## src/rtl/pc_fetch_ctrl.sv

```systemverilog
// pc_fetch_ctrl: instruction fetch sequencer.
// Owns the fetch PC, keeps one instruction-memory request outstanding at a
// time, hands each fetched word and its PC to decode, and drains any stale
// request when a branch, jump or trap redirects the PC.
module pc_fetch_ctrl #(
   parameter logic [31:0] RESET_VEC = 32'h0000_0000,
   parameter logic [31:0] TRAP_VEC  = 32'h0000_0100
) (
   input  logic        clk,
   input  logic        reset,
   input  logic        stall,
   input  logic        redirect_valid,
   input  logic [31:0] redirect_target,
   input  logic        trap,
   output logic        imem_req,
   output logic [31:0] imem_addr,
   input  logic        imem_ack,
   input  logic [31:0] imem_rdata,
   output logic        if_valid,
   output logic [31:0] if_pc,
   output logic [31:0] if_instr,
   input  logic        if_ready,
   output logic        misaligned,
   output logic [31:0] pc
);

   typedef enum logic [1:0] {
      IDLE,   // no request outstanding
      FETCH,  // request for pc outstanding
      HOLD,   // fetched word waiting for decode
      FLUSH   // stale request still outstanding after a redirect
   } state_t;

   state_t      state;
   state_t      state_nxt;
   logic [31:0] flush_addr;
   logic        redirect;
   logic [31:0] redirect_pc;
   logic        fetch_done;

   // Trap wins over a branch/jump; both targets are forced word aligned.
   assign redirect    = trap | redirect_valid;
   assign redirect_pc = trap ? {TRAP_VEC[31:2], 2'b00} : {redirect_target[31:2], 2'b00};
   assign fetch_done  = (state == FETCH) && imem_ack;

   // A stale request keeps presenting the address it was issued with.
   assign imem_req  = (state == FETCH) || (state == FLUSH);
   assign imem_addr = (state == FLUSH) ? flush_addr : pc;
   assign if_valid  = (state == HOLD);

   // Next-state selection: redirect first, then handshake progress.
   always_comb begin
      // NOTE: default first so every path assigns state_nxt; no latch is inferred.
      state_nxt = state;
      unique case (state)
         IDLE: begin
            if (!redirect && !stall) state_nxt = FETCH;
         end
         FETCH: begin
            if (redirect)      state_nxt = imem_ack ? IDLE : FLUSH;
            else if (imem_ack) state_nxt = HOLD;
         end
         HOLD: begin
            if (redirect)      state_nxt = IDLE;
            else if (if_ready) state_nxt = stall ? IDLE : FETCH;
         end
         FLUSH: begin
            // The stale request must still complete; a redirect only moves pc.
            if (imem_ack) state_nxt = IDLE;
         end
         default: state_nxt = IDLE;
      endcase
   end

   // Control state, fetch PC and the decode-side holding registers.
   always_ff @(posedge clk) begin
      // NOTE: non-blocking assignments so all registers update from pre-edge values.
      if (reset) begin
         state      <= IDLE;
         pc         <= {RESET_VEC[31:2], 2'b00};
         misaligned <= 1'b0;
         if_pc      <= '0;
         if_instr   <= '0;
      end else begin
         state      <= state_nxt;
         misaligned <= !trap && redirect_valid && (redirect_target[1:0] != 2'b00);
         if (redirect)        pc <= redirect_pc;
         else if (fetch_done) pc <= pc + 32'd4;
         if (fetch_done && !redirect) begin
            if_pc    <= pc;
            if_instr <= imem_rdata;
         end
      end
   end

   // Capture the in-flight address when a redirect orphans a pending fetch.
   always_ff @(posedge clk) begin
      // NOTE: no reset needed; flush_addr is only observed in FLUSH, after it is loaded.
      if (state == FETCH && redirect && !imem_ack) flush_addr <= pc;
   end

endmodule

```

## config.mk

```make
export PLATFORM = asap7
export DESIGN_NAME = pc_fetch_ctrl
export DESIGN_NICKNAME = d
export VERILOG_FILES = /design/src/rtl/pc_fetch_ctrl.sv
export SDC_FILE = /design/constraint.sdc
export NUM_CORES = 1
export LEC_CHECK = 0
export ABC_AREA = 1
export BUFFER_PORTS_ARGS = -buffer_cell BUFx3_ASAP7_75t_R
export CORE_ASPECT_RATIO = 0.6
export CORE_MARGIN = 1.5
export CORE_UTILIZATION = 30
export CORNER = WC
export CTS_BUF_LIST = BUFx4_ASAP7_75t_R BUFx8_ASAP7_75t_R BUFx16f_ASAP7_75t_R
export DETAILED_ROUTE_END_ITERATION = 8
export GPL_ROUTABILITY_DRIVEN = 0
export SYNTH_ARGS = -nofsm -noshare
export SYNTH_HDL_FRONTEND = slang
export SYNTH_SLANG_ARGS = --single-unit
```

## constraint.sdc

```tcl
# times in ps, capacitances in fF
create_clock -name clk -period 450 [get_ports clk]
set_input_delay 0 -clock clk [delete_from_list [all_inputs] [get_ports clk]]
set_output_delay 0 -clock clk [all_outputs]
set_load 5 [all_outputs]
```

* Word level (Yosys, flattened, before mapping) *
Index checks and enable logic that the tools add are counted.
Widths: inputs -> output; s select.

operators by class
  add/sub/neg operators = 1
  reductions and logical operators = 16
  multiplexer cells = 13
  equal/unequal tests = 7
  bitwise operators = 1

operators by type and width
  operator               count
  $mux 32                4
  $add 32x3->32 const B  1
  $mux 2                 7
  $pmux 2 s4             1
  $logic_and 1x1->1      7
  $eq 2x2->1 const B     2
  $logic_not 1->1        4
  $ne 2x2->1 const B     2
  $reduce_and 4->1       1
  $reduce_bool 2->1      2
  $ne 3x1->1 const B     1
  $ne 3x3->1 const B     1
  $eq 2x1->1 const B     1
  $logic_not 2->1        1
  $logic_or 1x1->1       1
  $mux 1                 1
  $or 1x1->1             1

word-level totals
  register bits after elaboration = 131
  logic and storage cells = 44
  input port bits = 71

* Depth between registers and ports, before layout *
Gate-level depths: netlist (run 1).

  word-level depth = 5
  gate-level depth with buffers = 10

* Worst setup path after synthesis (run 1) *
Ideal clock, no wire load.

  kind = reg2reg
  start = register pc[4]
  end = register pc[20]
  data arrival time = 362.1 ps
  cell stages (with the launch flop) = 8
  required time = 420.0 ps
  setup slack = 57.9 ps
  period minus slack after synthesis = 392.1 ps
  setup time = 30.0 ps
  path through = DFFHQNx1 INVx1 NAND2x1 NOR2x1 AND2x2 AOI21x1 OAI21x1 AOI21x1

on the way
  longest elaborated chain between the ends = 3

ends and longest elaborated chain
  item                    RTL line  RTL
  from (decl)             24        output logic [31:0] pc
  from (signal assigned)  80        pc <= {RESET_VEC[31:2], 2'b00};
  from (signal assigned)  87        if (redirect) pc <= redirect_pc;
  from (signal assigned)  88        else if (fetch_done) pc <= pc + 32'd4;
  $add 32x3->32           88
  $mux 32                 88
  $mux 32                 87

No other way between the ends. The select of a mux whose other input is x is not followed.
A chain may end at the register's enable or synchronous reset.

* Worst setup path in the final report (run 1) *
  start = register state[1]
  end = output port imem_addr[6]

on the way
  longest elaborated chain between the ends = 2

ends and longest elaborated chain
  item                    RTL line  RTL
  from (decl)             34        state_t state;
  from (signal assigned)  85        state <= state_nxt;
  $eq 2x2->1              48        assign imem_addr = (state == FLUSH) ? flush_addr : pc;
  $mux 32                 48
  to (decl)               16        output logic [31:0] imem_addr,

No other way between the ends.

==> results of run 1 <==
==> flip-flops by register name (all words and copies together), names as in the netlist <==
name        count
if_instr       32
flush_addr     30
if_pc          30
pc             30
state           2
misaligned      1
==> stage by stage <==
step	utilization	setup WS [ps]	power, mW	hold slack, ps
global route	0.4120	0.03589	0.9499	0.6859
detailed placement	0.3429	44.18	0.4955	38.66
finish	0.4120	9.445	0.9255	2.988
CTS	0.4069	3.080	0.9257	0.01136
global placement	0.3429	46.06	0.4950	38.73
floorplan	-	57.92	0.4592	13.44
==> layout make-up <==
class,instances,area (um^2),area share
flip-flops and latches,125,36.45,0.2628
multi-input cells,514,51.51,0.3714
repair buffers,416,34.19,0.2465
tie cells,6,0.2624,0.001892
clock inverters,9,1.341,0.009672
inverters,110,4.884,0.03522
clock buffers,23,7.013,0.05057
well taps,104,3.033,0.02187
==> timing repair <==
action / CTS / global route
hold endpoints to repair: 65 / 1
hold buffers: 180 / 1
endpoints found under the setup margin: 12 / 23
setup buffers: 0 / 3
resized for setup: 3 / 25
cloned: 0 / 1
pin swaps: 0 / 3
==> cell families after synthesis <==
group                     Yosys count  synth area share
buffers and inverters             241            0.1618
and+or+nand+nor                   262            0.2261
AOI/OAI and AO/OA                 250            0.2574
DFF                               125            0.3511
other                               1         0.0004213
xor gates and xnor gates            2          0.003090
==> power groups by stage <==
| stage | registers [mW] | clock network (mW) | logic [mW] |
|---|---|---|---|
| 2_1_floorplan | 0.345 | 0 | 0.115 |
| 3_3_place_gp | 0.349 | 0 | 0.146 |
| 3_5_place_dp | 0.349 | 0 | 0.147 |
| 4_1_cts | 0.342 | 0.415 | 0.169 |
| 5_1_grt | 0.348 | 0.424 | 0.178 |
| 6_report | 0.346 | 0.410 | 0.170 |
==> cell usage after synthesis <==
cell type | number | area [um^2]
NAND2x2 | 2 | 0.2916
OAI22x1 | 1 | 0.1458
NOR2x1 | 81 | 7.086
BUFx12f | 3 | 0.7873
NOR3x1 | 1 | 0.1604
NOR2x2 | 2 | 0.2916
AND2x2 | 15 | 1.312
BUFx6f | 22 | 3.208
INVx2 | 2 | 0.1166
AO21x1 | 63 | 5.511
OA21x2 | 51 | 5.205
AND3x1 | 9 | 0.7873
AOI21x1 | 56 | 6.532
DFFHQNx1 | 125 | 36.45
AO22x1 | 2 | 0.2624
TIELOx1 | 1 | 0.04374
BUFx3 | 16 | 1.400
BUFx2 | 90 | 6.561
OAI21x1 | 12 | 1.400
AOI221x1 | 1 | 0.2041
NAND3x1 | 3 | 0.4811
XOR2x2 | 2 | 0.3208
OR3x1 | 37 | 3.237
NAND2x1 | 110 | 9.623
OA211x2 | 64 | 7.465
AND4x1 | 2 | 0.2041
INVx1 | 108 | 4.724
==> worst min-delay path by stage <==
stage / cells past startpoint / to / start / slack, ps
finish: 5 / if_instr[12]$_SDFFE_PP0P_ / imem_rdata[12] / 3
global route: 5 / pc[2]$_SDFFE_PP0P_ / redirect_target[2] / 0.7
CTS: 5 / if_instr[12]$_SDFFE_PP0P_ / imem_rdata[12] / 0.01
detailed placement: 3 / pc[12]$_SDFFE_PP0P_ / redirect_target[12] / 39
global placement: 3 / pc[15]$_SDFFE_PP0P_ / redirect_target[15] / 39
floorplan: 2 / pc[31]$_SDFFE_PP0P_ / redirect_target[31] / 13
==> per-layer routing <==
metal | track usage | vias up | wire length [um]
M2 | 0.1878 | 4675 | 1315
M4 | 0.03580 | 140 | 337
M3 | 0.1218 | 594 | 1183
M5 | 0.02294 | 0 | 128
M1 | - | 3397 | -
M7 | 0 | - | 0
M6 | 0 | 0 | 0
==> critical path, cell delays in order, from the launching register on <==
cell,delay [ps]
DFFHQNx1,80
BUFx3,42
NOR2x2,28
BUFx16f,39
NAND2x2,35
OA21x2,40
BUFx4f,34
==> summary.txt, run 1 <==
Worst setup path
  • CP required: 450 ps
  • Crit end category: output pin
  • Worst Path Max Fanout: 20
  • RR Endpoint: if_instr[24]$_SDFFE_PP0P_
  • Worst setup endpoint: imem_addr[6]
  • Reg2reg path depth: 6
  • Worst reg2reg setup slack: 22 ps
  • CP Class: reg2out
  • CP startpoint kind: flop
  • Beginning of the worst register-to-register path: state[1]$_SDFFE_PP0P_
  • CP startpoint: state[1]$_SDFFE_PP0P_
  • Crit path DAT: 441 ps

Yosys
  • Post-synthesis sequential area ratio: 0.3511
  • Syn_area_per_cell: 0.1178 um^2
  • Cells after synthesis: 881
  • Area of the mapped netlist: 103.8 um^2
  • Synth cell types: 27
  • #FFs+latches synth: 125
  • Ys Warns: 1

Die
  • Num rows: 52
  • IO Pins: 202
  • Die area: 470.3 um^2
  • CORE AREA: 336.6 um^2
  • Die width: 27.01 um
  • Die height: 17.41 um
  • Starting density of the core: 0.3084

Detailed routing
  • Residual DRC count: 0
  • DR vias: 8,806
  • Iter 0 DRT Violations: 165
  • DRT antenna net count: 0
  • Per-cell routed wire length: 2.268 um
  • DRT Pass-1 Iters: 4
  • Drt via density: 6.738
  • Post-Route WL: 2964 um

Clock network
  • Worst-Skew Late Latency: 114 ps
  • CTS Sinks: 125
  • Clk slew on worst S/H paths: 21 ps
  • CTS tree: built
  • H-tree levels: 4
  • Num CTS Buffers: 17
  • Clock Tree Buf Depth: 2
  • CTS root buf: BUFx8

Power
  • Static Leak: 2005 nW
  • Pwr dens: 6674 mW/mm^2
  • Sw Pwr: 0.2517 mW
  • Switching share of power: 0.2720
  • Sequential share of power: 0.374
  • Combinational Power Share: 0.183
  • Cell internal pwr: 0.6718 mW
  • Clock network power share: 0.443
  • Peak VDD IR: 3030 uV

STA
  • Slew @ Worst Pin: 237.7 ps
  • Tmin final: 440.6 ps
  • Fmax: 2270 MHz
  • Final hold vios: 0
  • Unrepaired setup endpoints after global routing: no
  • Final Skew: 9.041 ps
  • Final setup fails: 0
  • Max_slew headroom: 0.2572
  • Fin crit share: 0.9790
  • Setup TNS: 0 ps
  • Final Max Tran Viols: 0

Placed design
  • Placed insts: 1,090
  • Placed cell areas: 115.4 um^2
  • DP HPWL: 2167 um
  • Port bufs: 195

Final layout
  • Fraction of layout cells with a size suffix above 1: 0.5021
  • Fin nets: 1,261
  • Most common cell after layout, fill and taps aside: BUFx2
  • Area Growth Syn to Fin: 33.60%
  • Number of antenna repair diodes: 0
  • Fill cells: 1,715
  • Final Instance Count excl. Fillers: 1,307
  • Final instance area: 138.7 um^2
  • Most frequent cells in the layout: BUFx2 (203), BUFx3 (200), DFFHQNx1 (125)

GRT
  • First-pass GRT wire length: 4362 um
  • Pin count of the biggest net entering global routing: 41
  • Gr usage total: 0.07469
  • Number of global-route vias before repair: 7,884
  • Remaining Overflow, GRT: 0

Flow run
  • Maximum capacitance violations: 0

Outcome
  • Status: finished clean

Min path
  • Hold Crit Class: in2reg
No activity file was read; power rests on OpenSTA's default activity.
==> run 2: changes to the inputs <==
--- a/config.mk
+++ b/config.mk
@@ -6,7 +6,7 @@
 export NUM_CORES = 1
 export LEC_CHECK = 0
 export ABC_AREA = 1
-export BUFFER_PORTS_ARGS = -buffer_cell BUFx3_ASAP7_75t_R
+export BUFFER_PORTS_ARGS = -buffer_cell BUFx2_ASAP7_75t_R
 export CORE_ASPECT_RATIO = 0.6
 export CORE_MARGIN = 1.5
 export CORE_UTILIZATION = 30
==> summary.txt, run 2 (synthesis results as in run 1) <==
Outcome
  • Status: finished clean

GRT
  • Number of global-route vias before repair: 7,794
  • First-pass GRT wire length: 4316 um
  • Gr usage total: 0.07411
  • Pin count of the biggest net entering global routing: 41
  • Remaining Overflow, GRT: 0

Worst setup path
  • Slowest CP cell: DFFHQNx1
  • Crit-path cells: BUFx3 > NOR2x2 > BUFx4 > OA21x2 > BUFx2
  • CP required: 450 ps
  • CP Class: reg2out
  • CP peak stage delay: 80 ps
  • Crit path DAT: 448 ps
  • CP startpoint kind: flop
  • Worst Path Max Fanout: 20
  • Crit end category: output pin

STA
  • Slew @ Worst Pin: 208.5 ps
  • Final hold vios: 0
  • Max_slew headroom: 0.3485
  • Final hold slack: 4.684 ps
  • Tmin final: 448.0 ps
  • Final Skew: 11.98 ps
  • Final WS setup: 2.002 ps
  • Fin crit share: 0.9956
  • Fmax: 2232 MHz
  • Unrepaired setup endpoints after global routing: yes
  • Final setup fails: 0
  • Final Max Tran Viols: 0

Final layout
  • Util after Layout: 0.3989
  • Max reg flops: 32
  • Fraction of layout cells with a size suffix above 1: 0.4975
  • Fin nets: 1,248
  • Fill cells: 1,677
  • Final instance area: 134.3 um^2
  • Number of antenna repair diodes: 0
  • Area Growth Syn to Fin: 29.34%
  • Most common cell after layout, fill and taps aside: BUFx2
  • Most frequent cells in the layout: BUFx2 (389), DFFHQNx1 (125), INVx1 (106)
  • Largest Register: if_instr

Placed design
  • DP HPWL: 2132 um
  • Placed cell areas: 111.6 um^2
  • Port bufs: 195
  • Pre-CTS WS: 46.15 ps

Die
  • Num rows: 52
  • Starting density of the core: 0.3084
  • Die height: 17.41 um
  • IO Pins: 202
  • Die width: 27.01 um
  • CORE AREA: 336.6 um^2
  • Die area: 470.3 um^2

Power
  • Cell internal pwr: 0.6452 mW
  • Power, Total: 0.8996 mW
  • Peak VDD IR: 2488 uV
  • Switching share of power: 0.2808
  • Static Leak: 1816 nW
  • Combinational Power Share: 0.178
  • Pwr dens: 6700 mW/mm^2
  • Sw Pwr: 0.2526 mW
  • Sequential share of power: 0.385
  • Clock network power share: 0.436

Min path
  • Hold Crit Class: in2reg

Detailed routing
  • Drt via density: 6.665
  • Per-cell routed wire length: 2.280 um
  • Residual DRC count: 0
  • DR vias: 8,625
  • Post-Route WL: 2950 um
  • DRT antenna net count: 0
  • Iter 0 DRT Violations: 198
  • DRT Pass-1 Iters: 4

Clock network
  • H-tree levels: 4
  • Worst-Skew Late Latency: 117 ps
  • Num CTS Buffers: 17
  • CTS Sinks: 125
  • Clk slew on worst S/H paths: 20 ps
  • Clock Tree Buf Depth: 2
  • CTS tree: built
  • CTS root buf: BUFx8

Flow run
  • Maximum capacitance violations: 0
run 2: cell types whose count changed in the layout (fill, tap and decap cells not counted), moves of 2 or more:
cell,delta
NAND2x2,+2
BUFx8,+2
BUFx6f,-3
BUFx3,-195
BUFx2,+186
NAND2x1,-2
BUFx4f,-3
BUFx16f,-2
INVx5,+2
run 2: power groups by stage:
| stage | Sequential (mW) | Combinational, mW | Clock (mW) |
|---|---|---|---|
| after CTS | 0.342 | 0.160 | 0.395 |
| after detailed placement | 0.349 | 0.137 | 0 |
| final | 0.347 | 0.160 | 0.393 |
| after global placement | 0.350 | 0.136 | 0 |
| after floorplan | 0.345 | 0.115 | 0 |
| after global routing | 0.348 | 0.168 | 0.406 |
run 2: stage by stage:
stage | TNS, ps | cells
after CTS | 0 | 1287
final | 0 | 1294
after global routing | -221.3 | 1294
after floorplan | 0 | 886
after detailed placement | 0 | 1079
after global placement | 0 | 1079
run 2: final cells by class:
cell class	count	area, um^2	share of cell area
clock buffers	21	6.444	0.04800
well taps	104	3.033	0.02259
repair buffers	403	30.18	0.2248
flip-flops and latches	125	36.45	0.2715
inverters	110	4.884	0.03638
clock inverters	11	1.502	0.01118
tie cells	6	0.2624	0.001955
multi-input cells	514	51.51	0.3836
run 2: final timing paths:
kind              cells past startpoint                        to  slack, ps                startpoint
setup reg to reg                      8       pc[10]$_SDFFE_PP0P_         17        pc[3]$_SDFFE_PP0P_
hold reg to reg                       2  flush_addr[24]$_DFFE_PP_        112  flush_addr[24]$_DFFE_PP_
hold / removal                        5  if_instr[7]$_SDFFE_PP0P_          5             imem_rdata[7]
setup / recovery                      5              imem_addr[6]          2     state[1]$_SDFFE_PP0P_
run 2: layer usage:
layer	track usage	vias to the layer above	wire length [um]
M2	0.1859	4575	1307
M1	-	3371	-
M6	0	0	0
M4	0.03523	143	331
M5	0.02303	0	124
M7	0	-	0
M3	0.1212	536	1187
run 2: timing repair:
| action | in CTS | in global routing |
|---|---|---|
| pin swaps | 0 | 1 |
| endpoints found under the hold margin | 65 | 2 |
| gates resized for setup | 4 | 22 |
| hold buffers | 176 | 2 |
| setup buffers | 0 | 3 |
| endpoints found under the setup margin | 30 | 30 |
| gates cloned | 0 | 2 |
run 2: critical path, delay by kind of cell, from the launching register on:
| family | cells | cell delay [ps] |
|---|---|---|
| buf+inv | 3 | 164 |
| flops | 1 | 80 |
| compound gates | 1 | 45 |
| simple gates | 1 | 40 |
==> run 3: changes to the inputs <==
--- a/config.mk
+++ b/config.mk
@@ -5,7 +5,6 @@
 export SDC_FILE = /design/constraint.sdc
 export NUM_CORES = 1
 export LEC_CHECK = 0
-export ABC_AREA = 1
 export BUFFER_PORTS_ARGS = -buffer_cell BUFx2_ASAP7_75t_R
 export CORE_ASPECT_RATIO = 0.6
 export CORE_MARGIN = 1.5
==> summary.txt, run 3 <==
Outcome
  • Status: finished clean

Worst setup path
  • CP startpoint kind: flop
  • CP Class: reg2reg
  • CP required: 550 ps
  • Reg2reg path depth: 5
  • Crit path DAT: 544 ps
  • Beginning of the worst register-to-register path: pc[4]$_SDFFE_PP0P_
  • Crit end category: flop
  • RR Endpoint: pc[30]$_SDFFE_PP0P_
  • Worst reg2reg setup slack: 6 ps
  • Worst Path Max Fanout: 5

Clock network
  • H-tree levels: 4
  • CTS root buf: BUFx8
  • Worst-Skew Late Latency: 113 ps
  • Clock Tree Buf Depth: 2
  • CTS Sinks: 125
  • Num CTS Buffers: 17
  • CTS tree: built
  • Clk slew on worst S/H paths: 17 ps

Detailed routing
  • Residual DRC count: 0
  • Post-Route WL: 2734 um
  • DRT antenna net count: 0
  • Drt via density: 6.749
  • DR vias: 8,072
  • Per-cell routed wire length: 2.286 um
  • Iter 0 DRT Violations: 124
  • DRT Pass-1 Iters: 4

Power
  • Power, Total: 0.7928 mW
  • Peak VDD IR: 2726 uV
  • Pwr dens: 6385 mW/mm^2
  • Static Leak: 1778 nW

GRT
  • Pin count of the biggest net entering global routing: 56
  • Remaining Overflow, GRT: 0
  • Gr usage total: 0.07507
  • Number of global-route vias before repair: 7,531
  • First-pass GRT wire length: 4068 um

Yosys
  • #FFs+latches synth: 125
  • Asr flop ratio synth: 0
  • Post-synthesis sequential area ratio: 0.3826
  • Synth area leaders: DFFHQNx1 (38%), BUFx2 (10%), OA211x2 (8.9%), OA21x2 (7.7%), NAND2x1 (7.4%)
  • Top-area cell type share of the netlist area: 0.3826
  • Count leader, synth: BUFx2
  • Dominant cell type by area after synthesis: DFFHQNx1
  • Area of the mapped netlist: 95.28 um^2
  • Synth Flop Type: DFFHQNx1
  • Syn_area_per_cell: 0.1181 um^2
  • Ys Warns: 1
  • Synth cell types: 29
  • Most instantiated cells after synthesis: BUFx2 (136), DFFHQNx1 (125), INVx1 (101)
  • Cells after synthesis: 807

Final layout
  • Fraction of layout cells with a size suffix above 1: 0.5958
  • Number of antenna repair diodes: 0
  • Most frequent cells in the layout: BUFx2 (384), DFFHQNx1 (125), INVx1 (100)
  • Most common cell after layout, fill and taps aside: BUFx2
  • Max reg flops: 32
  • Area Growth Syn to Fin: 30.31%
  • Largest Register: if_instr
  • Fin nets: 1,158
  • Final Instance Count excl. Fillers: 1,196

STA
  • Final hold vios: 0
  • Final Skew: 8.701 ps
  • Final hold slack: 3.568 ps
  • Max_slew headroom: 0.4912
  • Final WS setup: 5.606 ps
  • Fmax: 2250 MHz
  • Tmin final: 444.4 ps
  • Final Max Tran Viols: 0
  • Slew @ Worst Pin: 162.8 ps
  • Final setup fails: 0
  • Fin crit share: 0.9875
  • Unrepaired setup endpoints after global routing: no

Min path
  • Hold path cells: 5
  • Min-delay src: redirect_target[13]
  • Hold Path Sink: pc[13]$_SDFFE_PP0P_
  • Hold Crit Class: in2reg

Placed design
  • DP HPWL: 1965 um
  • Placed insts: 1,019
  • Port bufs: 195
  • Pre-CTS WS: 12.81 ps

Die
  • IO Pins: 202
  • Die height: 16.80 um
  • CORE AREA: 309.8 um^2
  • Num rows: 50
  • Die area: 437.0 um^2
  • Die width: 26.01 um
  • Starting density of the core: 0.3075

Flow run
  • Maximum capacitance violations: 0
run 3: how the worst max path moves through the flow:
| stage | from | to | slack (ps) | cells past startpoint |
|---|---|---|---|---|
| 5_1_grt | pc[5]$_SDFFE_PP0P_ | pc[30]$_SDFFE_PP0P_ | 0.3 | 5 |
| 3_5_place_dp | pc[6]$_SDFFE_PP0P_ | pc[30]$_SDFFE_PP0P_ | 13 | 5 |
| 4_1_cts | state[1]$_SDFFE_PP0P_ | imem_addr[3] | 0.6 | 6 |
| 6_report | pc[4]$_SDFFE_PP0P_ | pc[30]$_SDFFE_PP0P_ | 6 | 5 |
| 3_3_place_gp | pc[6]$_SDFFE_PP0P_ | pc[30]$_SDFFE_PP0P_ | 16 | 5 |
| 2_1_floorplan | pc[5]$_SDFFE_PP0P_ | pc[30]$_SDFFE_PP0P_ | -53 | 7 |
run 3: through the flow:
stage	utilization	cell area (um^2)	setup TNS (ps)
after floorplan	-	95.60	-177.7
after global placement	0.3436	106.4	0
after detailed placement	0.3436	106.4	0
after CTS	0.4006	124.1	0
after global routing	0.4008	124.2	0
final	0.4008	124.2	0
run 3: layer usage:
layer	wire [um]	track usage	vias to the layer above
M4	331	0.03984	148
M7	0	0	-
M5	170	0.03082	0
M2	1186	0.1821	4207
M3	1045	0.1196	552
M1	-	-	3165
M6	0	0	0
run 3: timing repair:
item,4_1_cts,5_1_grt
hold buffers,149,0
endpoints found under the hold margin,65,0
cloned,0,0
gates resized for setup,7,3
setup endpoints to repair,30,28
setup buffers,0,0
run 3: worst max-delay path, stage by stage (launching register included):
cell and delay, ps:
DFFHQNx1 77, OR5x1 97, OR3x2 68, OR5x1 88, AO221x1 50, OA211x2 53
run 3: cells by family after synthesis:
logic type,share of synthesized area
buffers and inverters,0.1538
AO/OA/AOI/OAI,0.2383
XOR/XNOR,0.006733
flip-flops,0.3826
other,0.0004591
AND/OR/NAND/NOR,0.2182
run 3: final cells by class:
type                    instances  area (um^2)
clock buffers                  26        6.444
well taps                     100        2.916
repair buffers                395        29.34
tie cells                       6       0.2624
multi-input cells             441        44.19
inverters                     101        4.432
flip-flops and latches        125        36.45
fillers                      1584        185.7
clock inverters                 2       0.1312
run 3: power by group:
part           switching (mW)  internal [mW]  leakage [nW]
Sequential             0.0183          0.302           338
Clock                   0.114          0.235           138
Combinational          0.0548         0.0674          1300
